--- src/rtl/pack_buffer_dual.sv ---
// Narrow-to-wide stream packer: RATIO narrow beats (or fewer, closed by in_last) form one
// wide word with a lane keep mask, queued in a DEPTH-entry circular buffer with registered read.
module pack_buffer_dual #(
   parameter int IN_WIDTH  = 32,
   parameter int RATIO     = 2,
   parameter int OUT_WIDTH = IN_WIDTH * RATIO,
   parameter int DEPTH     = 16,
   parameter bit MSB_FIRST = 1'b0
) (
   input  logic                     clk,
   input  logic                     reset,
   input  logic                     in_valid,
   output logic                     in_ready,
   input  logic [IN_WIDTH-1:0]      in_data,
   input  logic                     in_last,
   output logic                     out_valid,
   input  logic                     out_ready,
   output logic [OUT_WIDTH-1:0]     out_data,
   output logic [RATIO-1:0]         out_keep,
   output logic [$clog2(DEPTH):0]   count
);

   localparam int LW = $clog2(RATIO);
   localparam int PW = $clog2(DEPTH) + 1;
   localparam int AW = PW - 1;
   localparam int SW = OUT_WIDTH + RATIO;

   logic [LW-1:0]        lane_q, lane_d;
   logic [OUT_WIDTH-1:0] pack_q, pack_d;
   logic [RATIO-1:0]     pack_keep_q, pack_keep_d;
   logic [PW-1:0]        wr_ptr_q, wr_ptr_d;
   logic [PW-1:0]        rd_ptr_q, rd_ptr_d;
   logic [PW-1:0]        count_q, count_d;
   logic                 in_ready_q, in_ready_d;
   logic                 rd_valid_q, rd_valid_d;
   logic                 out_valid_q, out_valid_d;
   logic [OUT_WIDTH-1:0] out_data_q, out_data_d;
   logic [RATIO-1:0]     out_keep_q, out_keep_d;

   logic [SW-1:0]        mem_q [DEPTH];
   logic [SW-1:0]        mem_rd_q;

   logic [LW-1:0]        lane_sel;
   logic [OUT_WIDTH-1:0] merged_word;
   logic [RATIO-1:0]     merged_keep;
   logic                 accept;
   logic                 commit;
   logic                 pop;
   logic                 out_load;
   logic                 rd_free;
   logic                 rd_en;

   always_comb begin
      lane_sel = lane_q;
      if (MSB_FIRST) begin
         lane_sel = LW'(RATIO - 1) - lane_q;
      end
   end

   // Pack register with the incoming beat merged into its lane; this is what a commit stores.
   for (genvar gi = 0; gi < RATIO; gi++) begin : g_lane
      assign merged_word[gi*IN_WIDTH +: IN_WIDTH] =
         (lane_sel == LW'(gi)) ? in_data : pack_q[gi*IN_WIDTH +: IN_WIDTH];
      assign merged_keep[gi] = (lane_sel == LW'(gi)) | pack_keep_q[gi];
   end

   assign accept = in_valid & in_ready_q;
   assign commit = accept & (in_last | (lane_q == LW'(RATIO - 1)));
   assign pop    = out_valid_q & out_ready;

   // Two staging registers (RAM read register, output register) keep the stream gap-free.
   assign out_load = rd_valid_q & (~out_valid_q | pop);
   assign rd_free  = ~rd_valid_q | out_load;
   assign rd_en    = (wr_ptr_q != rd_ptr_q) & rd_free;

   always_comb begin
      lane_d      = lane_q;
      pack_d      = pack_q;
      pack_keep_d = pack_keep_q;
      if (commit) begin
         lane_d      = '0;
         pack_d      = '0;
         pack_keep_d = '0;
      end else if (accept) begin
         lane_d      = lane_q + LW'(1);
         pack_d      = merged_word;
         pack_keep_d = merged_keep;
      end
   end

   always_comb begin
      wr_ptr_d = wr_ptr_q + PW'(commit);
      rd_ptr_d = rd_ptr_q + PW'(rd_en);
      count_d  = count_q;
      unique case ({commit, pop})
         2'b10:   count_d = count_q + PW'(1);
         2'b01:   count_d = count_q - PW'(1);
         default: count_d = count_q;
      endcase
      in_ready_d = (count_d < PW'(DEPTH));
   end

   always_comb begin
      rd_valid_d  = rd_valid_q;
      out_valid_d = out_valid_q;
      out_data_d  = out_data_q;
      out_keep_d  = out_keep_q;
      if (rd_en) begin
         rd_valid_d = 1'b1;
      end else if (out_load) begin
         rd_valid_d = 1'b0;
      end
      if (out_load) begin
         out_valid_d = 1'b1;
         out_data_d  = mem_rd_q[OUT_WIDTH-1:0];
         out_keep_d  = mem_rd_q[SW-1:OUT_WIDTH];
      end else if (pop) begin
         out_valid_d = 1'b0;
      end
   end

   always_ff @(posedge clk or negedge reset) begin
      if (!reset) begin
         lane_q      <= '0;
         pack_q      <= '0;
         pack_keep_q <= '0;
         wr_ptr_q    <= '0;
         rd_ptr_q    <= '0;
         count_q     <= '0;
         in_ready_q  <= 1'b0;
         rd_valid_q  <= 1'b0;
         out_valid_q <= 1'b0;
         out_data_q  <= '0;
         out_keep_q  <= '0;
      end else begin
         lane_q      <= lane_d;
         pack_q      <= pack_d;
         pack_keep_q <= pack_keep_d;
         wr_ptr_q    <= wr_ptr_d;
         rd_ptr_q    <= rd_ptr_d;
         count_q     <= count_d;
         in_ready_q  <= in_ready_d;
         rd_valid_q  <= rd_valid_d;
         out_valid_q <= out_valid_d;
         out_data_q  <= out_data_d;
         out_keep_q  <= out_keep_d;
      end
   end

   // Storage array carries no reset so it maps onto block RAM; pointers alone define content.
   always_ff @(posedge clk) begin
      if (commit) begin
         mem_q[wr_ptr_q[AW-1:0]] <= {merged_keep, merged_word};
      end
      if (rd_en) begin
         mem_rd_q <= mem_q[rd_ptr_q[AW-1:0]];
      end
   end

   assign in_ready  = in_ready_q;
   assign out_valid = out_valid_q;
   assign out_data  = out_data_q;
   assign out_keep  = out_keep_q;
   assign count     = count_q;

endmodule

--- config.mk ---
export PLATFORM = ihp-sg13g2
export DESIGN_NAME = pack_buffer_dual
export DESIGN_NICKNAME = d
export VERILOG_FILES = /design/src/rtl/pack_buffer_dual.sv
export SDC_FILE = /design/constraint.sdc
export NUM_CORES = 1
export LEC_CHECK = 0
export ABC_AREA = 0
export BUFFER_PORTS_ARGS = -buffer_cell sg13g2_buf_2
export CAP_MARGIN = 20
export CORE_MARGIN = 17
export CORE_UTILIZATION = 40
export DETAILED_ROUTE_END_ITERATION = 8
export PLACE_DENSITY = 0.61
export SETUP_SLACK_MARGIN = 0.2
export SLEW_MARGIN = 25
export SYNTH_ARGS = -nofsm -noshare
export SYNTH_HDL_FRONTEND = slang
export SYNTH_SLANG_ARGS = --single-unit
export TNS_END_PERCENT = 20
--- constraint.sdc ---
create_clock -name clk -period 3.3 [get_ports clk]
set_input_delay 0.66 -clock clk [delete_from_list [all_inputs] [get_ports clk]]
set_output_delay 0.66 -clock clk [all_outputs]
set_load 0.05 [all_outputs]
# == Yosys cells after proc, flatten, opt, wreduce, memory -nomap -nowiden ==
# Memories as Yosys holds them, arrays and structs flattened. A register that Yosys moved wholly into a read port is not among the register bits.
# Cells that the tools add are included.
# Widths: inputs -> output; s select.
# totals
out_inout_bits,73
wordCells,52
ramBits,1056
inputBits,37
memories,1
register_bits,151
# mem_list
name,depth,word_bits,read_ports,rd_clocked_by_memory_dff,wr,line_no,text
mem_q,16,66,1,1,1,40,logic [SW-1:0] mem_q [DEPTH];
# classes
n_eq_ne,3
mux,15
order_cmp,1
n_bitwise,13
add_sub_neg,5
reduce_logical,3
# op_table
op,n
$mux 64,2
$mux 32,2
$add 5x1->5,2
$pmux 5 s2,1
$mux 1,8
$reduce_bool 2->1,3
$add 5x1->5 const B,1
$and 1x1->1,5
$lt 5x5->1 const B,1
$ne 5x5->1,1
$or 1x1->1,5
$sub 5x1->5 const B,1
$mux 2,2
$not 1->1,3
$eq 2x1->1 const B,1
$eq 2x2->1 const B,1
$add 1x1->1 const B,1

# == Depth between registers and ports, before layout ==
# Gate-level depths: netlist of run 1.
# logic_depth
word_depth,6
depth_mapped,11
mapped_depth_nobuf,5

# == Worst setup path after synthesis of run 1 ==
# Ideal clock, no wire load.
# synth_timing
path_kind,input-to-reg
from,input in_valid
to,memory mem_q[14][46] (netlist bit)
path_buffers,5
path_stages,9
arrival_time_ps,1509
setup_time_ps,128
required_time_ps,3172
path_slack_ps,1662
cell_sequence,nand2_1 > buf_4 > or4_1 > buf_2 > nor2_1 > buf_8 > buf_8 > buf_4 > a21oi_1
# synth_between
elab_chain_len,4
# synth_rtl
item,line_no,text
"start, declared",12,"input logic in_valid,"
$and 1x1->1,67,assign accept = in_valid & in_ready_q;
$and 1x1->1,68,assign commit = accept & (in_last | (lane_q == LW'(RATIO - 1)));
$mux 1,152,if (commit) begin
$mux 1 (implied by the code),153,"mem_q[wr_ptr_q[AW-1:0]] <= {merged_keep, merged_word};"
"end, declared",40,
# Every way passes these cells.

# == Worst setup path in the final report of run 1 ==
# layout_timing
from,register rd_ptr_q[0]
to,register mem_rd_q[37] (read register of mem_q)
# layout_between
elab_chain_len,2
# layout_rtl
item,line_no,text
"start, declared",32,"logic [PW-1:0] rd_ptr_q, rd_ptr_d;"
"start signal, assigned",140,rd_ptr_q <= rd_ptr_d;
$ne 5x5->1,74,assign rd_en = (wr_ptr_q != rd_ptr_q) & rd_free;
$and 1x1->1,74,
"end, declared",41,logic [SW-1:0] mem_rd_q;
# Parallel ways exist; a longest one is shown, timed or not.
# A chain may end at the register's enable or synchronous reset.

==> results_dict.tcl, run 1 <==
set metrics [dict create \
    outcome "finished with violations" \
    violations "fanout limit" \
    synth_comb_area_leader "compound AO/OA/AOI/OAI gates" \
    synth_top_area_cell "dfrbpq_1" \
    die_w_um 544.5 \
    worstSetupPathType "reg -> reg" \
    fin_area_um2 121200 \
    synth_xor_area_share_pct 0.2785 \
    r2r_slack_ps 670 \
    portBuffers 109 \
    hold_depth 1 \
    synth-simple-area-share_pct 8.931 \
    wl_per_cell_um 32.06 \
    start_util_pct 40.37 \
    metal3_length_mm 94.65 \
    drv_fanout 1 \
    grt_overflow_total 0 \
    ir_drop_mv 18.73 \
    power.leakage_nw 9336 \
    grt_max_degree 17 \
    core-area_um2 258200 \
    final_common_cell "dfrbpq_1" \
    maxCapViolCount 0 \
    antenna_found_initial 2 \
    dp_cells 6280 \
    dpl.hpwl_mm 157.8 \
    cts_buffers 209 \
    crit_path_start_kind "register" \
    layout-drive-gt1-share_pct 6.363 \
    clkSinkCount 1273 \
    layout.cells.non_filler 6493 \
    placementRows 134 \
    cts_hold_buf 0 \
    root_buffer "buf_16" \
    layout.nets 6528 \
    yosysWarningCount 1 \
    powerDensity_nw_per_um2 497.6 \
    setup_viol 0 \
    final.setup.tns_ps 0 \
    io_pins 110 \
    reg2reg_depth 8 \
    synthToLayoutAreaGrowth_pct 16.31 \
    crit_path_start "rd_ptr_q[0]$_DFF_PN0_" \
    final_cell_mix "dfrbpq_1 (1,273), tiehi (1,122), a21oi_1 (924)" \
    syn-instance-count 4832 \
    crit_arrival_ps 2940 \
    min_path_type "reg -> reg" \
    post-route-util_pct 46.95 \
    die_h_um 544.5 \
    drc_errors 0 \
    fmax_mhz 380.0 \
    taps 0 \
    synth_seq_area_share_pct 59.83 \
    insertion_delay_ps 430 \
    die_area_um2 296500 \
    fin_crit_sh_pct 79.74 \
    yosys-mux-area-fraction_pct 10.82 \
    finalCriticalPeriod_ps 2632 \
    finClkSkew_ps 16.94 \
    path_max_fanout 8 \
    slew-limit-headroom_pct 57.69 \
    synth_flop_cell "dfrbpq_1" \
    synth_area_leaders "dfrbpq_1 (60%), mux4_1 (9.7%), a21oi_1 (8.0%)" \
    rsz0062_at_grt "false" \
    cts_setup_buffers 0 \
    hold_ws_ps 273.3 \
    syn_area_per_cell_um2 21.57 \
    r2r_start "rd_ptr_q[0]$_DFF_PN0_" \
    grt_pass1_vias 41054 \
    num_vias 39246 \
    cts_tree "built" \
    firstDrtPassIters 5 \
    yosys_register_bits 1273 \
    cts_resized 0 \
    r2r_end "mem_rd_q[37]$_DFFE_PP_" \
    wl_metal2_mm 110.6 \
    critPathRequiredTime_ps 3610 \
    htreeDepth 5 \
    clk_pin_slew_ps 20 \
    ant_nets 0 \
    postRouteWirelength_mm 208.2 \
    cts_max_path_buffers 4 \
    critPathCaptureType "register" \
    slew_viol_final 0 \
    finalWeightedCongestion 0.4593 \
    drt_iter0_markers 1607 \
    synth_area_um2 104200 \
    grt_use_total_pct 8.933 \
    post_dp_cell_area_um2 111700 \
    holdPathEnd "pack_q[36]$_DFFE_PN0P_" \
    drt-vias-per-instance 6.044 \
    finalHoldViolations 0 \
    yosys.area.top_type_share_pct 59.83 \
    yosysUniqueCellTypes 33 \
    hp-start "pack_q[36]$_DFFE_PN0P_" \
    grt_pass1_wl_mm 310.5 \
    tightest_slew_ps 1061 \
    synth_compound_area_share_pct 12.85 \
    metal4WireLength_mm 2.916 \
]
## metal layers
layer   global-route usage (%)  part of all wire (%)
Metal5                       0                0.0014
Metal4                 0.08047                   1.4
Metal3                   15.02                    45
Metal2                   21.16                    53
## synthesized netlist by cell type, types with 14 or more instances
library cell,count
o21ai_1,302
buf_4,191
buf_8,106
nand2_1,305
mux4_1,264
buf_2,156
and2_1,66
a21oi_1,924
buf_1,70
dfrbpq_1,1273
xnor2_1,14
nor2_1,813
a22oi_1,132
nor2b_1,37
a21o_1,66
mux2_1,67
## through the flow
stage                     worst slack [ps]  total power [W]
after floorplan                       1662          0.04259
after global placement               524.2          0.04620
after detailed placement             522.0          0.04654
after CTS                            692.7          0.06059
after global routing                 531.4          0.06288
final                                668.5          0.06033
## power by group
group / switching, W / internal, W
logic: 0.00745 / 0.00685
registers: 0.00224 / 0.0298
clock network: 0.00473 / 0.00926
total: 0.0144 / 0.0459
## how the worst max path moves through the flow
stage / endpoint / cells after the start
after floorplan: mem_q[14][46]$_DFFE_PP_ / 9
after global placement: mem_q[5][9]$_DFFE_PP_ / 9
after detailed placement: mem_q[5][8]$_DFFE_PP_ / 9
after CTS: mem_rd_q[41]$_DFFE_PP_ / 8
after global routing: mem_rd_q[41]$_DFFE_PP_ / 8
final: mem_rd_q[37]$_DFFE_PP_ / 8
## sequential cells by signal, summed over array words and instances, names as in the netlist
| signal | cells |
|---|---|
| pack_q | 64 |
| out_keep | 2 |
| rd_valid_q | 1 |
| in_ready | 1 |
| mem_q | 1056 |
| rd_ptr_q | 5 |
| lane_q | 1 |
| wr_ptr_q | 5 |
| mem_rd_q | 66 |
| out_data | 64 |
| out_valid | 1 |
| pack_keep_q | 2 |
| count | 5 |
## final cells by class
cell class,count,area (um2)
Fill cell,14421,137000
Sequential cell,1273,62360
Multi-Input combinational cell,3020,34270
Clock buffer,210,9526
Tie cell,1122,8143
Timing Repair Buffer,858,6878
Inverter,7,39.92
Antenna cell,2,10.89
Clock inverter,1,5.443
## cells by family after synthesis
kind of cell / count (synthesis)
mux: 331
simple gates: 1245
flops: 1273
xor+xnor: 20
compound gates: 1424
other cells: 1
buf+inv: 538
## critical path, cell delays in order (launching register included)
cell and delay (ps):
dfrbpq_1 320, xnor2_1 170, nand3_1 190, o21ai_1 860
buf_2 380, buf_2 180, buf_1 200, a21oi_1 90
a21o_1 120
Power figures use the tool's default switching activity.
==> inputs of run 2 (changes only) <==
==> constraint.sdc (replaced) <==
create_clock -name clk -period 2.65 [get_ports clk]
set_input_delay 0.53 -clock clk [delete_from_list [all_inputs] [get_ports clk]]
set_output_delay 0.53 -clock clk [all_outputs]
set_load 0.05 [all_outputs]
==> run 2 against run 1 <==
Clock-buffer cell count is the same; die area is the same; power grew 25%; via count grew 0.85%; register-to-register slack lost 130 ps; highest routed layer unchanged; the run still ends with fanout limit unresolved; sequential share of layout area shrank 0.31 points.
==> results_dict.tcl, run 2 (same netlist as run 1, synthesis figures left out) <==
set metrics [dict create \
    path_cells "buf_8 -> buf_2 -> buf_2 -> buf_2 -> buf_1 -> mux4_1 -> a22oi_1 -> a21oi_1 -> a21o_1" \
    die_w_um 544.5 \
    metal3_usage_pct 15.12 \
    clk_pin_slew_ps 20 \
    fmax_mhz 474.1 \
    final.setup.tns_ps 0 \
    die_area_um2 296500 \
    ant_nets 0 \
    finalHoldViolations 0 \
    layout-drive-gt1-share_pct 6.998 \
    crit_path_start_kind "register" \
    grt_util_metal2_pct 21.41 \
    num_vias 39580 \
    p_total_w 0.07547 \
    grt_overflow_total 0 \
    firstDrtPassIters 7 \
    layout.nets 6610 \
    grt_pass1_wl_mm 312.5 \
    grt_use_total_pct 9.022 \
    tightest_slew_ps 681.0 \
    slowest_delay_ps 380 \
    synthToLayoutAreaGrowth_pct 17.00 \
    dp_slack_ps 464.3 \
    crit_arrival_ps 2430 \
    cts_hold_buf 0 \
    ir_drop_mv 12.06 \
    r2r_end "mem_rd_q[23]$_DFFE_PP_" \
    outcome "finished with violations" \
    violations "fanout limit" \
    finalWeightedCongestion 0.4628 \
    reg2reg_depth 9 \
    finClkSkew_ps 16.30 \
    htreeDepth 5 \
    powerDensity_nw_per_um2 618.8 \
    dpl.hpwl_mm 161.4 \
    path_max_fanout 8 \
    drv_fanout 1 \
    cts_buffers 209 \
    cts_resized 0 \
    critPathCaptureType "register" \
    cts_setup_buffers 0 \
    r2r_start "rd_ptr_q[2]$_DFF_PN0_" \
    drt-vias-per-instance 6.021 \
    wl_per_cell_um 32.01 \
    portBuffers 109 \
    start_util_pct 40.37 \
    min_path_type "reg -> reg" \
    finalCriticalPeriod_ps 2109 \
    critPathRequiredTime_ps 2970 \
    io_pins 110 \
    rsz0062_at_grt "false" \
    root_buffer "buf_16" \
    gr-usage-metal4_pct 0.1082 \
    cts_tree "built" \
    fin_crit_sh_pct 79.60 \
    fin_area_um2 122000 \
    holdPathEnd "pack_q[47]$_DFFE_PN0P_" \
    final_cell_mix "dfrbpq_1 (1,273), tiehi (1,122), a21oi_1 (924)" \
    fin_ws_ps 540.5 \
    slew-limit-headroom_pct 72.84 \
    antenna_found_initial 3 \
    die_h_um 544.5 \
    maxCapViolCount 0 \
    hold_depth 1 \
    cts_max_path_buffers 4 \
    slowest_stage "dfrbpq_1" \
    slew_viol_final 0 \
    largest_reg_flops 1056 \
    taps 0 \
    placementRows 134 \
    core-area_um2 258200 \
    critPathMostFrequentCell "buf_2" \
    postRouteWirelength_mm 210.5 \
    r2r_slack_ps 540 \
    worstSetupPathType "reg -> reg" \
    drc_errors 0 \
    power.leakage_nw 9304 \
    setup_viol 0 \
    busiest_layer "Metal2" \
    final_common_cell "dfrbpq_1" \
    insertion_delay_ps 440 \
    post_dp_cell_area_um2 112400 \
    clkSinkCount 1273 \
    drt_iter0_markers 1683 \
    hp-start "pack_q[47]$_DFFE_PN0P_" \
    grt_max_degree 17 \
    grt_pass1_vias 40837 \
]
run 2: cell type report:
type,instances,area [um2]
clock buffers,210,9526
repair buffers,940,7608
multi-input cells,3020,34270
fillers,14406,136200
flip-flops and latches,1273,62360
diodes,1,5.443
clock inverters,1,5.443
tie cells,1122,8143
inverters,7,39.92
run 2: metal layers:
layer	vias to the layer above	routed length [um]
Metal3	548	95830
Metal4	2	4096
Metal5	-	4
Metal2	18517	110500
Metal1	20513	-
run 2: worst max path at each step:
stage	depth (start not counted)	end	slack [ps]	from
after floorplan	9	mem_q[14][46]$_DFFE_PP_	1140	in_valid
after global placement	10	mem_q[7][48]$_DFFE_PP_	430	in_valid
after detailed placement	9	mem_q[1][9]$_DFFE_PP_	460	in_valid
after CTS	9	mem_rd_q[23]$_DFFE_PP_	490	rd_ptr_q[2]$_DFF_PN0_
after global routing	9	mem_rd_q[23]$_DFFE_PP_	420	rd_ptr_q[2]$_DFF_PN0_
final	9	mem_rd_q[23]$_DFFE_PP_	540	rd_ptr_q[2]$_DFF_PN0_
run 2: power by group:
group	switching (W)	total (W)	internal [W]
Clock	0.00594	0.0175	0.0115
Combinational	0.00938	0.0181	0.00867
Sequential	0.00283	0.0399	0.0371
run 2: through the flow:
stage	hold slack, ps	cells	util [%]
after floorplan	256.9	5953	-
after global placement	265.6	6362	43.54
after detailed placement	267.1	6362	43.54
after CTS	224.6	6573	47.23
after global routing	244.8	6573	47.23
final	272.4	6574	47.23
run 2: worst max-delay path: cells and delay by family (launching register included):
kind,cells,cell delay (ps)
AOI/OAI and AO/OA,3,350
muxes,1,300
DFF,1,380
buffers and inverters,5,960
==> inputs of run 3 (changes only) <==
--- a/config.mk
+++ b/config.mk
@@ -5,7 +5,7 @@
 export SDC_FILE = /design/constraint.sdc
 export NUM_CORES = 1
 export LEC_CHECK = 0
-export ABC_AREA = 0
+export ABC_AREA = 1
 export BUFFER_PORTS_ARGS = -buffer_cell sg13g2_buf_2
 export CAP_MARGIN = 20
 export CORE_MARGIN = 17
==> constraint.sdc (replaced) <==
create_clock -name clk -period 2.1 [get_ports clk]
set_input_delay 0.42 -clock clk [delete_from_list [all_inputs] [get_ports clk]]
set_output_delay 0.42 -clock clk [all_outputs]
set_load 0.05 [all_outputs]
==> run 3 against run 2 <==
The run still ends with fanout limit unresolved; critical endpoint is now mem_rd_q[46]$_DFFE_PP_; clock-buffer cell count unchanged; routed wire length increased by 20%; critical path depth rose by 1; sequential power is 24% higher; worst setup slack got worse by 260 ps; non-clock buffer count up 174; fmax up 16%; via count up 19%; core utilization increased by 0.70 points; worst hold slack got worse by 35 ps; sequential share of layout area shrank 3.8 points; synthesized cell count grew 30%.
==> results_dict.tcl, run 3 <==
set metrics [dict create \
    slew_viol_final 0 \
    postRouteWirelength_mm 252.6 \
    syn-instance-count 6280 \
    antenna_found_initial 2 \
    ir_drop_mv 34.80 \
    final_cell_mix "dfrbpq_1 (1,272), o21ai_1 (1,244), tiehi (1,122)" \
    syn_area_per_cell_um2 17.68 \
    dp_cells 7903 \
    synth_area_um2 111000 \
    taps 0 \
    largest_reg_flops 1056 \
    cts_hold_buf 0 \
    yosysUniqueCellTypes 28 \
    portBuffers 109 \
    slowest_delay_ps 280 \
    cts_max_path_buffers 4 \
    start_util_pct 40.42 \
    violations "fanout limit" \
    cts_tree "built" \
    num_vias 47275 \
    fin_ws_ps 284.9 \
    cp_num_buf_inv 5 \
    synth_most_common_cell "dfrbpq_1" \
    drc_errors 0 \
    layout.cells.non_filler 8116 \
    io_pins 110 \
    synth_seq_area_share_pct 56.17 \
    maxCapViolCount 0 \
    synth_area_leaders "dfrbpq_1 (56%), o21ai_1 (10%), mux2_1 (8.9%)" \
    die_h_um 560.8 \
    powerDensity_nw_per_um2 764.4 \
    critPathMostFrequentCell "buf_1" \
    core-area_um2 274700 \
    clk_pin_slew_ps 20 \
    crit_arrival_ps 2120 \
    finalHoldViolations 0 \
    root_buffer "buf_16" \
    finClkSkew_ps 13.57 \
    clkSinkCount 1273 \
    dp_slack_ps -71.68 \
    insertion_delay_ps 440 \
    yosys_register_bits 1273 \
    synth_common_cells "dfrbpq_1 (1,273), o21ai_1 (1,244), nand2_1 (828), inv_1 (662), a21oi_1 (557)" \
    wl_per_cell_um 31.12 \
    synthToLayoutAreaGrowth_pct 18.58 \
    grt_pass1_wl_mm 367.4 \
    slowest_stage "dfrbpq_2" \
    fin_area_um2 131700 \
    firstDrtPassIters 5 \
    die_area_um2 314500 \
    drv_fanout 2 \
    finalWeightedCongestion 0.4658 \
    grt_pass1_vias 47362 \
    dpl.hpwl_mm 193.3 \
    yosysWarningCount 1 \
    layout-drive-gt1-share_pct 8.122 \
    crit_family "buffers and inverters" \
    drt-vias-per-instance 5.825 \
    post_dp_cell_area_um2 122100 \
    grt_max_degree 17 \
    yosys.area.top_type_share_pct 56.17 \
    fin_crit_sh_pct 86.43 \
    synth_top_area_cell "dfrbpq_1" \
    rsz0062_at_grt "true" \
    min_path_type "in -> reg" \
    ant_nets 0 \
    crit_path_start_kind "register" \
    worstSetupPathType "reg -> reg" \
    critPathRequiredTime_ps 2400 \
    final_common_cell "dfrbpq_1" \
    slew-limit-headroom_pct 73.26 \
    p_total_w 0.1006 \
    fmax_mhz 550.9 \
    finalCriticalPeriod_ps 1815 \
    path_cells "buf_8 -> buf_1 -> buf_1 -> buf_1 -> buf_1 -> a21oi_1 -> o21ai_1 -> nand3_1 -> nand3_1 -> a22oi_1" \
    drt_iter0_markers 2610 \
    cts_buffers 209 \
    htreeDepth 5 \
    tightest_slew_ps 670.5 \
    setup_viol 0 \
    die_w_um 560.8 \
    power.leakage_nw 9750 \
    layout.nets 8151 \
    critPathCaptureType "register" \
    synth_flop_cell "dfrbpq_1" \
    grt_use_total_pct 10.13 \
    grt_overflow_total 0 \
    path_max_fanout 8 \
    outcome "finished with violations" \
    placementRows 138 \
]
## run 3: cell types whose count changed in the layout (fill, tap and decap cells not counted), sizes merged, moves of 264 or more
cell | previous run | this run
nand3 | 4 | 277
a21oi | 924 | 557
nor2 | 814 | 113
mux4 | 264 | 0
nand2 | 305 | 836
o21ai | 302 | 1244
mux2 | 67 | 547
inv | 8 | 665
## run 3: final cells by class
type                       count  area (um2)
antenna                        2       10.89
clock buffer                 210        9526
clock inverter                 1       5.443
fill                       15646      143000
inverter                     664        3627
multi-input combinational   3730       37530
sequential                  1273       62360
tie                         1122        8143
timing repair buffer        1114       10450
## run 3: worst min-delay path: stages
cell and delay (ps):
buf_2 60, inv_1 40, nand2_1 50, nand2_1 50
## run 3: metal layers
metal,part of all wire (%),up-vias,wire length (um),track usage [%]
Metal5,0.0071,-,18,0
Metal3,45,1096,113600,16.72
Metal4,3.7,4,9361,0.5331
Metal2,51,21747,129600,23.94
Metal1,-,24428,-,-
## run 3: worst paths after layout
path / slack, ps / start / depth (start not counted) / to
min in group asynchronous: 410 / reset / 1 / pack_q[22]$_DFFE_PN0P_
max in group asynchronous: 1150 / reset / 3 / pack_q[51]$_DFFE_PN0P_
worst min register to register: 280 / pack_keep_q[1]$_DFFE_PN0P_ / 2 / pack_keep_q[1]$_DFFE_PN0P_
worst max register to register: 280 / rd_ptr_q[0]$_DFF_PN0_ / 10 / mem_rd_q[46]$_DFFE_PP_
worst max-delay path: 280 / rd_ptr_q[0]$_DFF_PN0_ / 10 / mem_rd_q[46]$_DFFE_PP_
worst min-delay path: 240 / out_ready / 4 / out_valid$_DFFE_PN0P_
## run 3: through the flow
| stage | TNS, ps | hold WS, ps | util [%] |
|---|---|---|---|
| floorplan | 0 | 254.5 | - |
| global placement | -3.688 | 269.3 | 44.45 |
| detailed placement | -1202 | 273.9 | 44.45 |
| CTS | 0 | 110.1 | 47.92 |
| global route | 0 | 137.7 | 47.93 |
| finish | 0 | 237.2 | 47.93 |
## run 3: logic make-up (layout without fill, tap and decap cells)
logic type	after synthesis	in the layout	share of synthesized area, %
DFF	1273	1273	56.17
AOI/OAI and AO/OA	1862	1862	15.33
muxes	547	547	8.939
buffers and inverters	1276	1989	10.03
xor gates and xnor gates	17	17	0.2223
other	1	1124	0.006537
and+or+nand+nor	1304	1304	9.295
## run 3: where the power goes
group,switching (W),total [W],internal [W]
Sequential,0.00270,0.0494,0.0467
Clock,0.00746,0.0220,0.0146
Combinational,0.0187,0.0292,0.0105
## run 3: timing repair
action,CTS,global route
setup endpoints to repair,40,41
gates resized for setup,2,3
setup buffers,0,0
